### src/rtl/cam_op_scheduler.sv
// Single-outstanding scheduler between read/write/search requesters and the CAM core.
// Fixed priority read > write > search, with aging promotion and a WAIT timeout.
module cam_op_scheduler #(
   parameter int WIDTH        = 32,
   parameter int ADDR_WIDTH   = 5,
   parameter int TIMEOUT      = 16,
   parameter int STARVE_LIMIT = 4
) (
   input  logic                  clk_i,
   input  logic                  reset_n_i,
   input  logic                  rd_req_i,
   input  logic [ADDR_WIDTH-1:0] rd_index_i,
   output logic                  rd_gnt_o,
   input  logic                  wr_req_i,
   input  logic [ADDR_WIDTH-1:0] wr_index_i,
   input  logic [WIDTH-1:0]      wr_data_i,
   output logic                  wr_gnt_o,
   input  logic                  srch_req_i,
   input  logic [WIDTH-1:0]      srch_data_i,
   output logic                  srch_gnt_o,
   output logic                  cam_read_enable_o,
   output logic                  cam_write_enable_o,
   output logic                  cam_search_enable_o,
   output logic [ADDR_WIDTH-1:0] cam_index_o,
   output logic [WIDTH-1:0]      cam_data_o,
   input  logic                  cam_done_i,
   input  logic [WIDTH-1:0]      cam_data_i,
   input  logic                  cam_hit_i,
   input  logic [ADDR_WIDTH-1:0] cam_hit_index_i,
   output logic                  resp_valid_o,
   input  logic                  resp_ready_i,
   output logic [1:0]            resp_op_o,
   output logic [WIDTH-1:0]      resp_data_o,
   output logic                  resp_hit_o,
   output logic [ADDR_WIDTH-1:0] resp_index_o,
   output logic                  resp_err_o
);

   localparam int AGW = $clog2(STARVE_LIMIT + 1);
   localparam int CW  = (TIMEOUT > 2) ? $clog2(TIMEOUT) : 1;
   localparam logic [AGW-1:0] AGE_MAX   = AGW'(STARVE_LIMIT);
   localparam logic [CW-1:0]  WAIT_LAST = CW'(TIMEOUT - 1);
   localparam logic [1:0] OP_RD = 2'b01;
   localparam logic [1:0] OP_WR = 2'b10;
   localparam logic [1:0] OP_SR = 2'b11;

   typedef enum logic [1:0] {S_IDLE = 2'd0, S_ISSUE = 2'd1, S_WAIT = 2'd2, S_RESP = 2'd3} state_t;

   state_t                state_q, state_d;
   logic                  rst_meta_q, rst_sync_q;
   logic [1:0]            op_q;
   logic [ADDR_WIDTH-1:0] idx_q;
   logic [WIDTH-1:0]      data_q;
   logic [CW-1:0]         wait_cnt_q;
   logic [AGW-1:0]        wr_age_q, srch_age_q;
   logic [WIDTH-1:0]      resp_data_q;
   logic                  resp_hit_q, resp_err_q;
   logic [ADDR_WIDTH-1:0] resp_index_q;
   logic                  sel_rd_s, sel_wr_s, sel_sr_s, any_sel_s;

   // Reset synchronizer: assertion is immediate, release aligns to clk_i
   always_ff @(posedge clk_i or negedge reset_n_i) begin
      if (!reset_n_i) begin
         rst_meta_q <= 1'b0;
         rst_sync_q <= 1'b0;
      end else begin
         rst_meta_q <= 1'b1;
         rst_sync_q <= rst_meta_q;
      end
   end

   // Arbitration: starved write, then starved search, then fixed priority
   always_comb begin
      sel_rd_s = 1'b0;
      sel_wr_s = 1'b0;
      sel_sr_s = 1'b0;
      if (state_q == S_IDLE && rst_sync_q) begin
         if (wr_req_i && wr_age_q == AGE_MAX) sel_wr_s = 1'b1;
         else if (srch_req_i && srch_age_q == AGE_MAX) sel_sr_s = 1'b1;
         else if (rd_req_i) sel_rd_s = 1'b1;
         else if (wr_req_i) sel_wr_s = 1'b1;
         else if (srch_req_i) sel_sr_s = 1'b1;
         else sel_rd_s = 1'b0;
      end else begin
         sel_rd_s = 1'b0;
      end
      any_sel_s = sel_rd_s | sel_wr_s | sel_sr_s;
   end

   // State register
   always_ff @(posedge clk_i or negedge rst_sync_q) begin
      if (!rst_sync_q) state_q <= S_IDLE;
      else             state_q <= state_d;
   end

   // Next-state logic
   always_comb begin
      state_d = state_q;
      case (state_q)
         S_IDLE:  if (any_sel_s) state_d = S_ISSUE; else state_d = S_IDLE;
         S_ISSUE: state_d = S_WAIT;
         S_WAIT:  if (cam_done_i || wait_cnt_q == WAIT_LAST) state_d = S_RESP; else state_d = S_WAIT;
         S_RESP:  if (resp_ready_i) state_d = S_IDLE; else state_d = S_RESP;
         default: state_d = S_IDLE;
      endcase
   end

   // Operation latch, wait counter and response capture
   always_ff @(posedge clk_i or negedge rst_sync_q) begin
      if (!rst_sync_q) begin
         op_q         <= 2'b00;
         idx_q        <= '0;
         data_q       <= '0;
         wait_cnt_q   <= '0;
         resp_data_q  <= '0;
         resp_hit_q   <= 1'b0;
         resp_err_q   <= 1'b0;
         resp_index_q <= '0;
      end else begin
         case (state_q)
            S_IDLE: if (any_sel_s) begin
               op_q   <= sel_rd_s ? OP_RD : (sel_wr_s ? OP_WR : OP_SR);
               idx_q  <= sel_rd_s ? rd_index_i : (sel_wr_s ? wr_index_i : '0);
               data_q <= sel_wr_s ? wr_data_i : (sel_sr_s ? srch_data_i : '0);
            end
            S_ISSUE: wait_cnt_q <= '0;
            S_WAIT: begin
               if (cam_done_i) begin
                  resp_err_q   <= 1'b0;
                  resp_data_q  <= (op_q == OP_RD) ? cam_data_i : data_q;
                  resp_hit_q   <= (op_q == OP_SR) & cam_hit_i;
                  resp_index_q <= (op_q != OP_SR) ? idx_q : (cam_hit_i ? cam_hit_index_i : '0);
               end else if (wait_cnt_q == WAIT_LAST) begin
                  resp_err_q   <= 1'b1;
                  resp_data_q  <= data_q;
                  resp_hit_q   <= 1'b0;
                  resp_index_q <= idx_q;
               end else begin
                  wait_cnt_q <= wait_cnt_q + CW'(1);
               end
            end
            default: wait_cnt_q <= wait_cnt_q;
         endcase
      end
   end

   // Starvation ages: only IDLE cycles count, a dropped request forgets its age
   always_ff @(posedge clk_i or negedge rst_sync_q) begin
      if (!rst_sync_q) begin
         wr_age_q   <= '0;
         srch_age_q <= '0;
      end else begin
         if (!wr_req_i || sel_wr_s) wr_age_q <= '0;
         else if (state_q == S_IDLE && wr_age_q != AGE_MAX) wr_age_q <= wr_age_q + AGW'(1);
         else wr_age_q <= wr_age_q;
         if (!srch_req_i || sel_sr_s) srch_age_q <= '0;
         else if (state_q == S_IDLE && srch_age_q != AGE_MAX) srch_age_q <= srch_age_q + AGW'(1);
         else srch_age_q <= srch_age_q;
      end
   end

   // Output decode
   always_comb begin
      rd_gnt_o            = sel_rd_s;
      wr_gnt_o            = sel_wr_s;
      srch_gnt_o          = sel_sr_s;
      cam_read_enable_o   = (state_q == S_ISSUE) && (op_q == OP_RD);
      cam_write_enable_o  = (state_q == S_ISSUE) && (op_q == OP_WR);
      cam_search_enable_o = (state_q == S_ISSUE) && (op_q == OP_SR);
      cam_index_o         = (state_q != S_IDLE) ? idx_q : '0;
      cam_data_o          = (state_q != S_IDLE) ? data_q : '0;
      resp_valid_o        = (state_q == S_RESP);
      resp_op_o           = (state_q == S_RESP) ? op_q : 2'b00;
      resp_data_o         = (state_q == S_RESP) ? resp_data_q : '0;
      resp_hit_o          = (state_q == S_RESP) & resp_hit_q;
      resp_index_o        = (state_q == S_RESP) ? resp_index_q : '0;
      resp_err_o          = (state_q == S_RESP) & resp_err_q;
   end

endmodule

### config.mk
export PLATFORM = ihp-sg13g2
export DESIGN_NAME = cam_op_scheduler
export DESIGN_NICKNAME = d
export VERILOG_FILES = /design/src/rtl/cam_op_scheduler.sv
export SDC_FILE = /design/constraint.sdc
export NUM_CORES = 1
export LEC_CHECK = 0
export BUFFER_PORTS_ARGS = -buffer_cell sg13g2_buf_2
export CAP_MARGIN = 5
export CORE_ASPECT_RATIO = 1.25
export CORE_MARGIN = 20
export CORE_UTILIZATION = 50
export CTS_CLUSTER_DIAMETER = 50
export DETAILED_ROUTE_END_ITERATION = 8
export GPL_ROUTABILITY_DRIVEN = 0
export HOLD_SLACK_MARGIN = 0.15
export MAX_ROUTING_LAYER = Metal4
export PLACE_DENSITY = 0.9
export SLEW_MARGIN = 25
export SYNTH_ARGS = -nofsm -noshare
export SYNTH_HDL_FRONTEND = slang
export SYNTH_SLANG_ARGS = --single-unit
### constraint.sdc
create_clock -name clk_i -period 6.3 [get_ports clk_i]
set_input_delay 0.945 -clock clk_i [delete_from_list [all_inputs] [get_ports clk_i]]
set_output_delay 0.945 -clock clk_i [all_outputs]
set_load 0.01 [all_outputs]
==> results of run 1 <==
final cells by class:
class | count | area (sq um) | share of cell area, %
clock buffers | 17 | 749 | 6.61
clock inverters | 4 | 21.8 | 0.192
inverters | 2 | 10.9 | 0.0961
multi-input cells | 420 | 3700 | 32.7
flip-flops and latches | 92 | 4510 | 39.8
tie cells | 1 | 7.26 | 0.0641
repair buffers | 271 | 2340 | 20.6
cells in the final DEF (no fill, tap or decap), types with 2 or more instances in the layout:
cell and n:
buf_2 203, nand2_1 127, dfrbpq_1 92, and2_1 81
buf_1 68, a21oi_1 43, o21ai_1 42, a22oi_1 37
nor2b_1 36, nor2_1 17, buf_16 16, nand2b_1 6
inv_1 6, nand3_1 4, nor3_1 4, xor2_1 4
nor2_2 3, or2_1 3, and4_1 3, a221oi_1 3
nand3b_1 2
per-stage QoR:
stage | area (sq um) | hold slack, ps | setup slack [ps] | instances | power [W]
finish | 11300 | 197 | 3770 | 807 | 0.00227
floorplan | 8870 | 184 | 3180 | 560 | 0.00150
CTS | 11300 | 199 | 3780 | 807 | 0.00228
global route | 11300 | 203 | 3730 | 807 | 0.00237
detailed placement | 10600 | 191 | 3790 | 786 | 0.00172
global placement | 10600 | 187 | 3800 | 786 | 0.00168
synthesized netlist by cell type (all sizes together) (2+ instances only):
| library cell | n | share of area (%) |
|---|---|---|
| nand2b | 6 | 0.61 |
| buf | 45 | 7.2 |
| and4 | 3 | 0.49 |
| a22oi | 37 | 4.5 |
| nor3 | 4 | 0.41 |
| nand3 | 4 | 0.41 |
| a221oi | 3 | 0.49 |
| dfrbpq | 92 | 51 |
| nand3b | 2 | 0.29 |
| o21ai | 42 | 4.3 |
| a21oi | 44 | 4.6 |
| inv | 2 | 0.12 |
| nor2 | 20 | 1.8 |
| and2 | 82 | 8.4 |
| or2 | 3 | 0.31 |
| xor2 | 4 | 0.66 |
| nand2 | 127 | 10 |
| nor2b | 36 | 3.7 |
state kept, by name, indices dropped and copies added, names as in the netlist, 3 cells and up:
register / count
srch_age_q: 3
wait_cnt_q: 4
data_q: 32
idx_q: 5
resp_index_q: 5
wr_age_q: 3
resp_data_q: 32
path summary, 6_finish.rpt:
check | start | slack (ps) | cells past startpoint | end
max | srch_req_i | 3770 | 5 | rd_gnt_o
min | rst_meta_q | 200 | 0 | rst_sync_q
max reg2reg | state_q[0] | 4430 | 9 | data_q[19]
min reg2reg | rst_meta_q | 200 | 0 | rst_sync_q
max in group asynchronous | rst_sync_q | 4590 | 6 | data_q[7]
min in group asynchronous | rst_sync_q | 590 | 1 | data_q[31]
power groups by stage:
stage / logic (W) / clock network (W) / registers, W
CTS: 0.000590 / 0.000564 / 0.00113
global route: 0.000650 / 0.000585 / 0.00114
detailed placement: 0.000585 / 0 / 0.00113
floorplan: 0.000394 / 0 / 0.00111
finish: 0.000590 / 0.000557 / 0.00113
global placement: 0.000557 / 0 / 0.00112
worst reg2reg max path: stages (launching register included):
cell and delay, ps:
dfrbpq_1 200, nor2_2 190, and2_2 180, and4_1 210, buf_1 220, buf_1 210, buf_1 180, buf_1 200
a22oi_1 110, nand2_1 50
cells by family after synthesis:
group	Yosys count
AND/OR/NAND/NOR	289
other	1
flip-flops	92
AO/OA/AOI/OAI	127
buffers and inverters	47
XOR/XNOR	4
per-layer routing:
metal   up-vias  track usage, %  wire length, um
Metal5        -               -                0
Metal4        0           0.196              913
Metal3      156            13.6             8860
Metal2     2186            29.1            13200
Metal1     2420               -                -
==> metrics.txt, run 1 <==
status complete, but fails checks; failing checks fanout limit; VDD IR-drop max between 0.003 and 0.004 V; max-slew violations 0; Hold Path Class flop to flop; Rows 38; DRC errors left 0; post-synth cell types 29; CTS tree done; clk sinks ~90; Total Routing Usage GR 14.2%; DPL Wire Length between 15 and 20 mm; Worst Path Buf+Inv 2; global-route wire length before repair about 34 mm; max-fanout violation count 1; Final Cycle Share approximately 40%; area delta synth->final 27.8%; sequential share of power approximately 50%; Simple-Gate Fraction of Synth Area between 20 and 30%; io pins approximately 200; CP delay by family, top simple AND/OR/NAND/NOR gates; Final Core Density between 60% and 70%; Largest stage delay, worst path around 290 ps; largest family of logic cells by synthesized area simple AND/OR/NAND/NOR gates; highest-delay cell along the critical path and4_1; Via-to-Cell Ratio 5.90; crit-path most repeated cell buf_2; vias in the first global route 4614; IO buf count about 200; Internal between 0.0015 and 0.002 W; layout filler cell count 840; Crit. End Element output port; Power Density approximately 200 nW/um^2; total iterations of the first detailed-routing run 5; unrepaired setup endpoints after global routing no; Clock power frac roughly a quarter; mux cell area share after synthesis 0%; ANT nets after route 0; CP Cell Sequence buf_2 -> nand2b_1 -> or2_1 -> and4_1 -> buf_2; Core Area about 17000 sq um; Layout Nets 924; Max Cap Violations 0; Crit Path Category primary input to output port; register area share after synthesis around half; cell area after technology mapping approximately 9000 sq um; post-synthesis compound-gate area fraction 14.0%; initial antenna violation count 0; Final Critical Period 2530 ps; synthesized flop and latch total 92; Pleak between 400 and 500 nW; setup TNS 0 ps; ant diodes 0; Gate power share a little over a quarter; Tapcells 0; # setup viols final 0; reported net switching power a little under 0.0006 W; clock-pin slew on the worst setup and hold paths ~30 ps; die span in y 189 um; Slew @ Worst Pin between 300 and 400 ps; syn_nets slightly below 700; max_slew headroom just under 90%; sw frac between 20% and 30%; Fmax achieved ~0.40 GHz; die width ~160 um; # hold bufs at CTS 0; critical path fanouts, max 8; xor and xnor fraction of the mapped netlist area less than 1%; H-tree levels 4; initial DRC count between 200 and 300; root buf cell buf_8; Top FF cell, synth dfrbpq_1; Clock Latency Late Sink roughly 300 ps; post-synthesis instance total 560; Startpoint Class primary input; Initial Util a little over half; Final Hold Vio Count 0; Overflow after GRT 0; WL/cell roughly 28 um; CP required 5350 ps; Vias roughly 4.8k; Arr. time, crit path 1580 ps; total CTS buffers 17; post-CTS setup buffers 0; share of post-route cells with drive strength above 1 around 28%; post-cts gate resize count 0; total wire length about 23 mm; maximum clock insertion buffer count 2; syn avg cell area around 16 sq um; Syn. warnings 1; Clock Skew 6.27 ps; largest net degree at the start of global routing 17; Die ar. ~30000 sq um
Note: power is estimated with default switching activity, not from simulation.
==> inputs of run 2 (changes only) <==
==> constraint.sdc (replaced) <==
create_clock -name clk_i -period 2.5 [get_ports clk_i]
set_input_delay 0.375 -clock clk_i [delete_from_list [all_inputs] [get_ports clk_i]]
set_output_delay 0.375 -clock clk_i [all_outputs]
set_load 0.01 [all_outputs]
==> run 2 against run 1 <==
Net effect:
- the flow still finishes with violations (fanout limit)
- combinational power increased to 2.5 times the previous value
- largest cell class unchanged
- sequential share of layout area fell by 0.43 points
- hold slack better by 1.7 ps
- cell count is 2.0% higher
- via count is 3.1% higher
- clock power increased to 2.6 times the previous value
==> metrics.txt, run 2 (synthesized netlist as in run 1, its figures left out) <==
# setup viols final 0 (unchanged); die span in y 189 um (unchanged); Hold Path Class flop to flop; Crit. End Element output port; total iterations of the first detailed-routing run 4 (-1); WL/cell 28.5 um (+0.14%); CP Cell Sequence buf_1 -> or2_1 -> buf_2 -> buf_1 -> buf_1 -> and2_1 -> buf_2; max-fanout violation count 1 (unchanged); io pins 204 (unchanged); Startpoint Class flop; total CTS buffers 17 (unchanged); Arr. time, crit path 1570 ps (about the same); ANT nets after route 0 (unchanged); Power Density 507 nW/um^2 (+150%); Core Area 17000 sq um (unchanged); H-tree levels 4 (unchanged); Final Hold Vio Count 0 (unchanged); failing checks fanout limit; CP delay by family, top buffers and inverters; RR Startpoint state_q[0]; Final Non-Filler Cells 823 (+2.0%); maximum clock insertion buffer count 2 (unchanged); DRC errors left 0 (unchanged); crit-path most repeated cell buf_1; Clock power frac 25.3% (+0.8 points); Crit Path Category flop to output port; initial DRC count 328 (+10%); Tapcells 0 (unchanged); highest-delay cell along the critical path dfrbpq_1; largest net degree at the start of global routing 17 (unchanged); unrepaired setup endpoints after global routing no; Pleak 437 nW (-1.0%); Largest stage delay, worst path 230 ps (-60 ps); VDD IR-drop max 0.00684 V (+120%); most common cell after layout, fill and taps aside buf_2; global-route wire length before repair 35.6 mm (+4.7%); largest registers data_q x32, resp_data_q x32; max_slew headroom 82.4% (-5.2 points); reported net switching power 0.00151 W (+160%); status complete, but fails checks; worst hold start rst_meta_q; Internal 0.00430 W (+160%); Total Routing Usage GR 14.7% (+0.49 points); Gate power share 25.8% (-0.2 points); IO buf count 203 (unchanged); Initial Util 52.1% (unchanged); # hold bufs at CTS 0 (unchanged); clock-pin slew on the worst setup and hold paths 30 ps (about the same); max-slew violations 0 (unchanged); post-CTS setup buffers 0 (unchanged); Rows 38 (unchanged); Slew @ Worst Pin 440 ps (+130 ps); share of post-route cells with drive strength above 1 28.1% (+0.19 points); root buf cell buf_8; Final Cycle Share between 70% and 80%; Die ar. 30000 sq um (unchanged); CTS tree done; initial antenna violation count 0 (unchanged); setup TNS 0 ps (unchanged); critical path fanouts, max 8 (unchanged); post-cts gate resize count 0 (unchanged); Cells after DPL 791 (+0.64%); Overflow after GRT 0 (unchanged); sequential share of power 48.9% (-0.6 points); ant diodes 0 (unchanged); die width 159 um (unchanged); clk sinks 92 (unchanged); Critical Path Source state_q[1]; sw frac 25.9% (+0.066 points); CP required 2120 ps (-3230 ps); Layout Nets 929 (+0.54%); most frequent cells in the layout buf_2 (208), nand2_1 (127), dfrbpq_1 (91); Via-to-Cell Ratio 5.97 (+1.1%); Clock Latency Late Sink 300 ps (about the same); Clock Skew 6.33 ps (+0.0603 ps); Final Critical Period 1950 ps; Fmax achieved 0.513 GHz; Vias 4910 (+3.1%); area delta synth->final 29.2%; DPL Wire Length 19.5 mm (+1.9%); Max Cap Violations 0 (unchanged); vias in the first global route 4845 (+5.0%); total wire length 23.4 mm (+2.1%); Worst Path Buf+Inv 5 (+3)
==> run 2: cell count changes in the layout (fill, tap and decap cells not counted) <==
cell,delta
dfrbpq_1,-1
buf_2,+5
dfrbpq_2,+1
buf_1,+11
==> run 2: layout make-up <==
cell class	count	area (sq um)
timing repair buffer	276	2380
sequential	92	4510
clock buffer	28	829
fill	816	5570
clock inverter	4	21.8
inverter	2	10.9
multi-input combinational	420	3700
tie	1	7.26
==> run 2: power by group through the flow <==
stage	Combinational (W)	Sequential, W	Clock, W
global route	0.00166	0.00287	0.00154
detailed placement	0.00148	0.00286	0
floorplan	0.000993	0.00278	0
finish	0.00150	0.00284	0.00147
CTS	0.00149	0.00284	0.00149
global placement	0.00142	0.00283	0
==> run 2: worst register-to-register path: stages (launching register included) <==
cell      delay [ps]
dfrbpq_1         200
buf_1            150
nor2_2           180
and2_2           170
and4_1           300
buf_2            190
buf_1            170
a22oi_1          110
nand2_1           60
==> run 2: per-stage QoR <==
stage	hold slack, ps	util, %	worst slack [ps]	total power (W)	instance area (sq um)
floorplan	184	-	673	0.00378	8870
global placement	186	62.3	908	0.00426	10600
detailed placement	196	62.3	824	0.00434	10600
CTS	197	67.3	540	0.00582	11500
global route	195	67.3	408	0.00607	11500
finish	199	67.3	551	0.00581	11500
==> run 2: routing by layer <==
| metal | wire [um] | GRT usage [%] |
|---|---|---|
| Metal4 | 1100 | 0.588 |
| Metal2 | 12900 | 28.7 |
| Metal5 | 0 | - |
| Metal3 | 9430 | 14.8 |
==> run 2: worst paths after layout <==
check,to,slack [ps],cells after the start
setup / recovery,cam_data_o[17],550,7
hold / removal,rst_sync_q,200,0
setup reg to reg,data_q[20],840,8
hold reg to reg,rst_sync_q,200,0
max in group asynchronous,resp_data_q[7],1070,5
min in group asynchronous,rst_sync_q,250,1
==> inputs of run 3 (changes only) <==
--- a/config.mk
+++ b/config.mk
@@ -5,17 +5,18 @@
 export SDC_FILE = /design/constraint.sdc
 export NUM_CORES = 1
 export LEC_CHECK = 0
+export ABC_AREA = 1
 export BUFFER_PORTS_ARGS = -buffer_cell sg13g2_buf_2
 export CAP_MARGIN = 5
 export CORE_ASPECT_RATIO = 1.25
 export CORE_MARGIN = 20
-export CORE_UTILIZATION = 50
+export CORE_UTILIZATION = 46
 export CTS_CLUSTER_DIAMETER = 50
 export DETAILED_ROUTE_END_ITERATION = 8
 export GPL_ROUTABILITY_DRIVEN = 0
 export HOLD_SLACK_MARGIN = 0.15
 export MAX_ROUTING_LAYER = Metal4
-export PLACE_DENSITY = 0.9
+export PLACE_DENSITY = 0.88
 export SLEW_MARGIN = 25
 export SYNTH_ARGS = -nofsm -noshare
 export SYNTH_HDL_FRONTEND = slang
==> constraint.sdc (replaced) <==
create_clock -name clk_i -period 1.64 [get_ports clk_i]
set_input_delay 0.246 -clock clk_i [delete_from_list [all_inputs] [get_ports clk_i]]
set_output_delay 0.246 -clock clk_i [all_outputs]
set_load 0.01 [all_outputs]
==> run 3 against run 2 <==
Net effect:
- the flow still finishes with violations (fanout limit)
- routed wire length increased by 3.8%
- critical endpoint is now wr_gnt_o
- critical path type is now primary input to output port
- clock-buffer cell count unchanged
- synthesized cell count increased by 6.1%
- sequential share of layout area decreased by 2.3 points
==> metrics.txt, run 3 <==
status complete, but fails checks; failing checks fanout limit; largest cells by area after synthesis dfrbpq_1 (52%), nand2_1 (11%), o21ai_1 (7.4%); Final Hold Vio Count 0 (unchanged); Crit Path Category primary input to output port; initial DRC count 318 (-3.0%); CP Cell Sequence dlygate4sd3_1 -> buf_2 -> nand2_1 -> nor2_1 -> inv_1 -> nand2_1 -> a21oi_2 -> buf_2 -> buf_2; ANT nets after route 0 (unchanged); Syn. warnings 1 (unchanged); VDD IR-drop max 0.0182 V (+170%); WHS Endpoint data_q[25]; unrepaired setup endpoints after global routing no; Clock Skew 4.99 ps (-1.34 ps); largest net degree at the start of global routing 17 (unchanged); RR Startpoint state_q[1]; critical path fanouts, max 8 (unchanged); Arr. time, crit path 1310 ps (-260 ps); WL/cell 27.0 um (-5.0%); IO buf count 203 (unchanged); synthesized flop and latch total 92 (unchanged); reg-to-reg slack, setup 230 ps (-610 ps); worst hold start srch_data_i[25]; Top FF cell, synth dfrbpq_1; crit-path most repeated cell buf_2; Startpoint Class primary input; Layout Nets 1006 (+8.3%); highest-delay cell along the critical path dlygate4sd3_1; post-route cell area 12200 sq um (+6.3%); Initial Util 48.1% (-4.0 points); die width 163 um (+2.4%); Total Routing Usage GR 14.0% (-0.73 points); register area share after synthesis 52.0% (+1.1 points); Fmax achieved 0.641 GHz; Via-to-Cell Ratio 5.66 (-5.1%); area of the multi-input gates 3540 sq um (-4.3%); Final Cycle Share roughly 95%; H-tree levels 4 (unchanged); die span in y 194 um (+2.5%); clk sinks 92 (unchanged); io pins 204 (unchanged); Tapcells 0 (unchanged); Hold Path Class primary input to flop; DR WL Metal4 1.50 mm (+37%); Core Area 18000 sq um (+6.0%); Clock Latency Late Sink 290 ps (about the same); Final Critical Period 1560 ps; Die ar. 31500 sq um (+4.9%); Overflow after GRT 0 (unchanged); root buf cell buf_8; Vias 5093 (+3.7%); placed cell area 10700 sq um (+1.0%); worst-case reg-to-reg path depth 9 (+1); # setup viols final 0 (unchanged); cell with the most instances after synthesis nand2_1; Reg-to-Reg End idx_q[4]; Rows 39 (+2.6%); Metal3 wire length 8.71 mm (-7.6%); Power Density 805 nW/um^2 (+59%); Crit. End Element output port; Max Cap Violations 0 (unchanged); WP depth 9 (+2); layout filler cell count 854 (+4.7%); syn avg cell area 14.6 sq um (-7.7%); clock-pin slew on the worst setup and hold paths 30 ps (about the same); CP delay by family, top buffers and inverters; post-synthesis instance total 594 (+6.1%); total wire length 24.3 mm (+3.8%); wl on Metal2 14.1 mm (+9.4%); Total Power 0.00980 W (+69%); most area-hungry cell type in the Yosys netlist dfrbpq_1; post-synth top area share 52.0% (+1.1 points); Largest stage delay, worst path 360 ps (+130 ps); CP required 1390 ps (-730 ps); total iterations of the first detailed-routing run 4 (unchanged); global-route wire length before repair 34.6 mm (-2.9%); maximum clock insertion buffer count 2 (unchanged); Worst Hold Path Cells 3 (+3); ant diodes 0 (unchanged); Pleak 469 nW (+7.4%); largest registers data_q x32, resp_data_q x32; DPL Wire Length 18.8 mm (-3.7%); max_slew headroom 89.8% (+7.3 points); total CTS buffers 17 (unchanged); post-CTS setup buffers 0 (unchanged); Slew @ Worst Pin 257 ps (-183 ps); commonest cells in the netlist nand2_1 (126), dfrbpq_1 (92), o21ai_1 (71); setup TNS 0 ps (unchanged); cell area after technology mapping 8680 sq um (-2.1%); max-fanout violation count 1 (unchanged); share of post-route cells with drive strength above 1 26.8% (-1.3 points); Worst Path Buf+Inv 5 (unchanged); Reg area 4510 sq um (unchanged); most frequent cells in the layout buf_2 (206), nand2_1 (126), dfrbpq_1 (91); syn_nets 713 (+5.0%); DRC errors left 0 (unchanged); post-synth cell types 24 (-17%); area delta synth->final 40.3%; most common cell after layout, fill and taps aside buf_2; max-slew violations 0 (unchanged); CTS tree done; initial antenna violation count 0 (unchanged); vias in the first global route 4878 (+0.68%)
[run 3: cell count changes in the layout (fill, tap and decap cells not counted), moves of 4 or more]
cell / change
inv_1: +45
nand2b_1: +29
inv_2: +4
xor2_1: -4
o21ai_1: +29
a22oi_1: +5
and2_1: -80
nor2b_1: +11
dlygate4sd3_1: +37
nor2_1: +40
a21oi_1: -37
[run 3: how the worst max path moves through the flow]
stage / start / end / slack [ps]
after floorplan: rst_sync_q / idx_q[1] / -30
after global placement: rst_sync_q / resp_data_q[28] / 380
after detailed placement: srch_req_i / data_q[0] / 350
after CTS: srch_req_i / wr_gnt_o / 30
after global routing: srch_req_i / wr_gnt_o / 30
final: srch_req_i / wr_gnt_o / 80
[run 3: report_power, final]
part / internal, W / switching [W] / total [W]
Sequential: 0.00434 / 0.000417 / 0.00475
Clock: 0.00154 / 0.000700 / 0.00224
Combinational: 0.00123 / 0.00157 / 0.00281
[run 3: area by class of cell]
type / count / area share [%]
clock inverter: 4 / 0.179
multi-input combinational: 413 / 29.1
tie: 1 / 0.0596
timing repair buffer: 311 / 24.5
inverter: 51 / 2.34
clock buffer: 28 / 6.81
sequential: 92 / 37.0
[run 3: worst reg2reg max path, stage delays in order (launching register included)]
cell           delay, ps
dfrbpq_1             190
inv_2                 40
nand2_2              110
nor2b_2               80
inv_1                 50
a21oi_2              140
buf_1                180
a22oi_1               70
dlygate4sd3_1        390
nand2_1               30
[run 3: cell families after synthesis]
logic type / after synthesis / synth area share [%]
AO/OA/AOI/OAI: 121 / 13.6
XOR/XNOR: 3 / 0.502
buffers and inverters: 88 / 7.15
flip-flops: 92 / 52.0
other: 1 / 0.0837
AND/OR/NAND/NOR: 289 / 26.7
[run 3: what timing repair did]
| item | 4_1_cts | 5_1_grt |
|---|---|---|
| hold buffers | 34 | 3 |
| endpoints found under the hold margin | 24 | 2 |
| gates resized for setup | 0 | 1 |
| setup endpoints to repair | 0 | 1 |
[run 3: through the flow]
stage	instances	util, %	setup WS (ps)	hold slack, ps
3_3_place_gp	831	59.4	378	187
3_5_place_dp	831	59.4	354	190
5_1_grt	900	67.5	25.4	151
4_1_cts	897	67.2	29.2	150
6_report	900	67.5	80.8	160
2_1_floorplan	594	-	-26.8	184
[run 3: layer usage]
layer   share of wire (%)  vias up  GRT usage [%]
Metal5                  0        -              -
Metal4                6.2        0          0.833
Metal3                 36      182           12.9
Metal2                 58     2322           28.5
Metal1                  -     2589              -
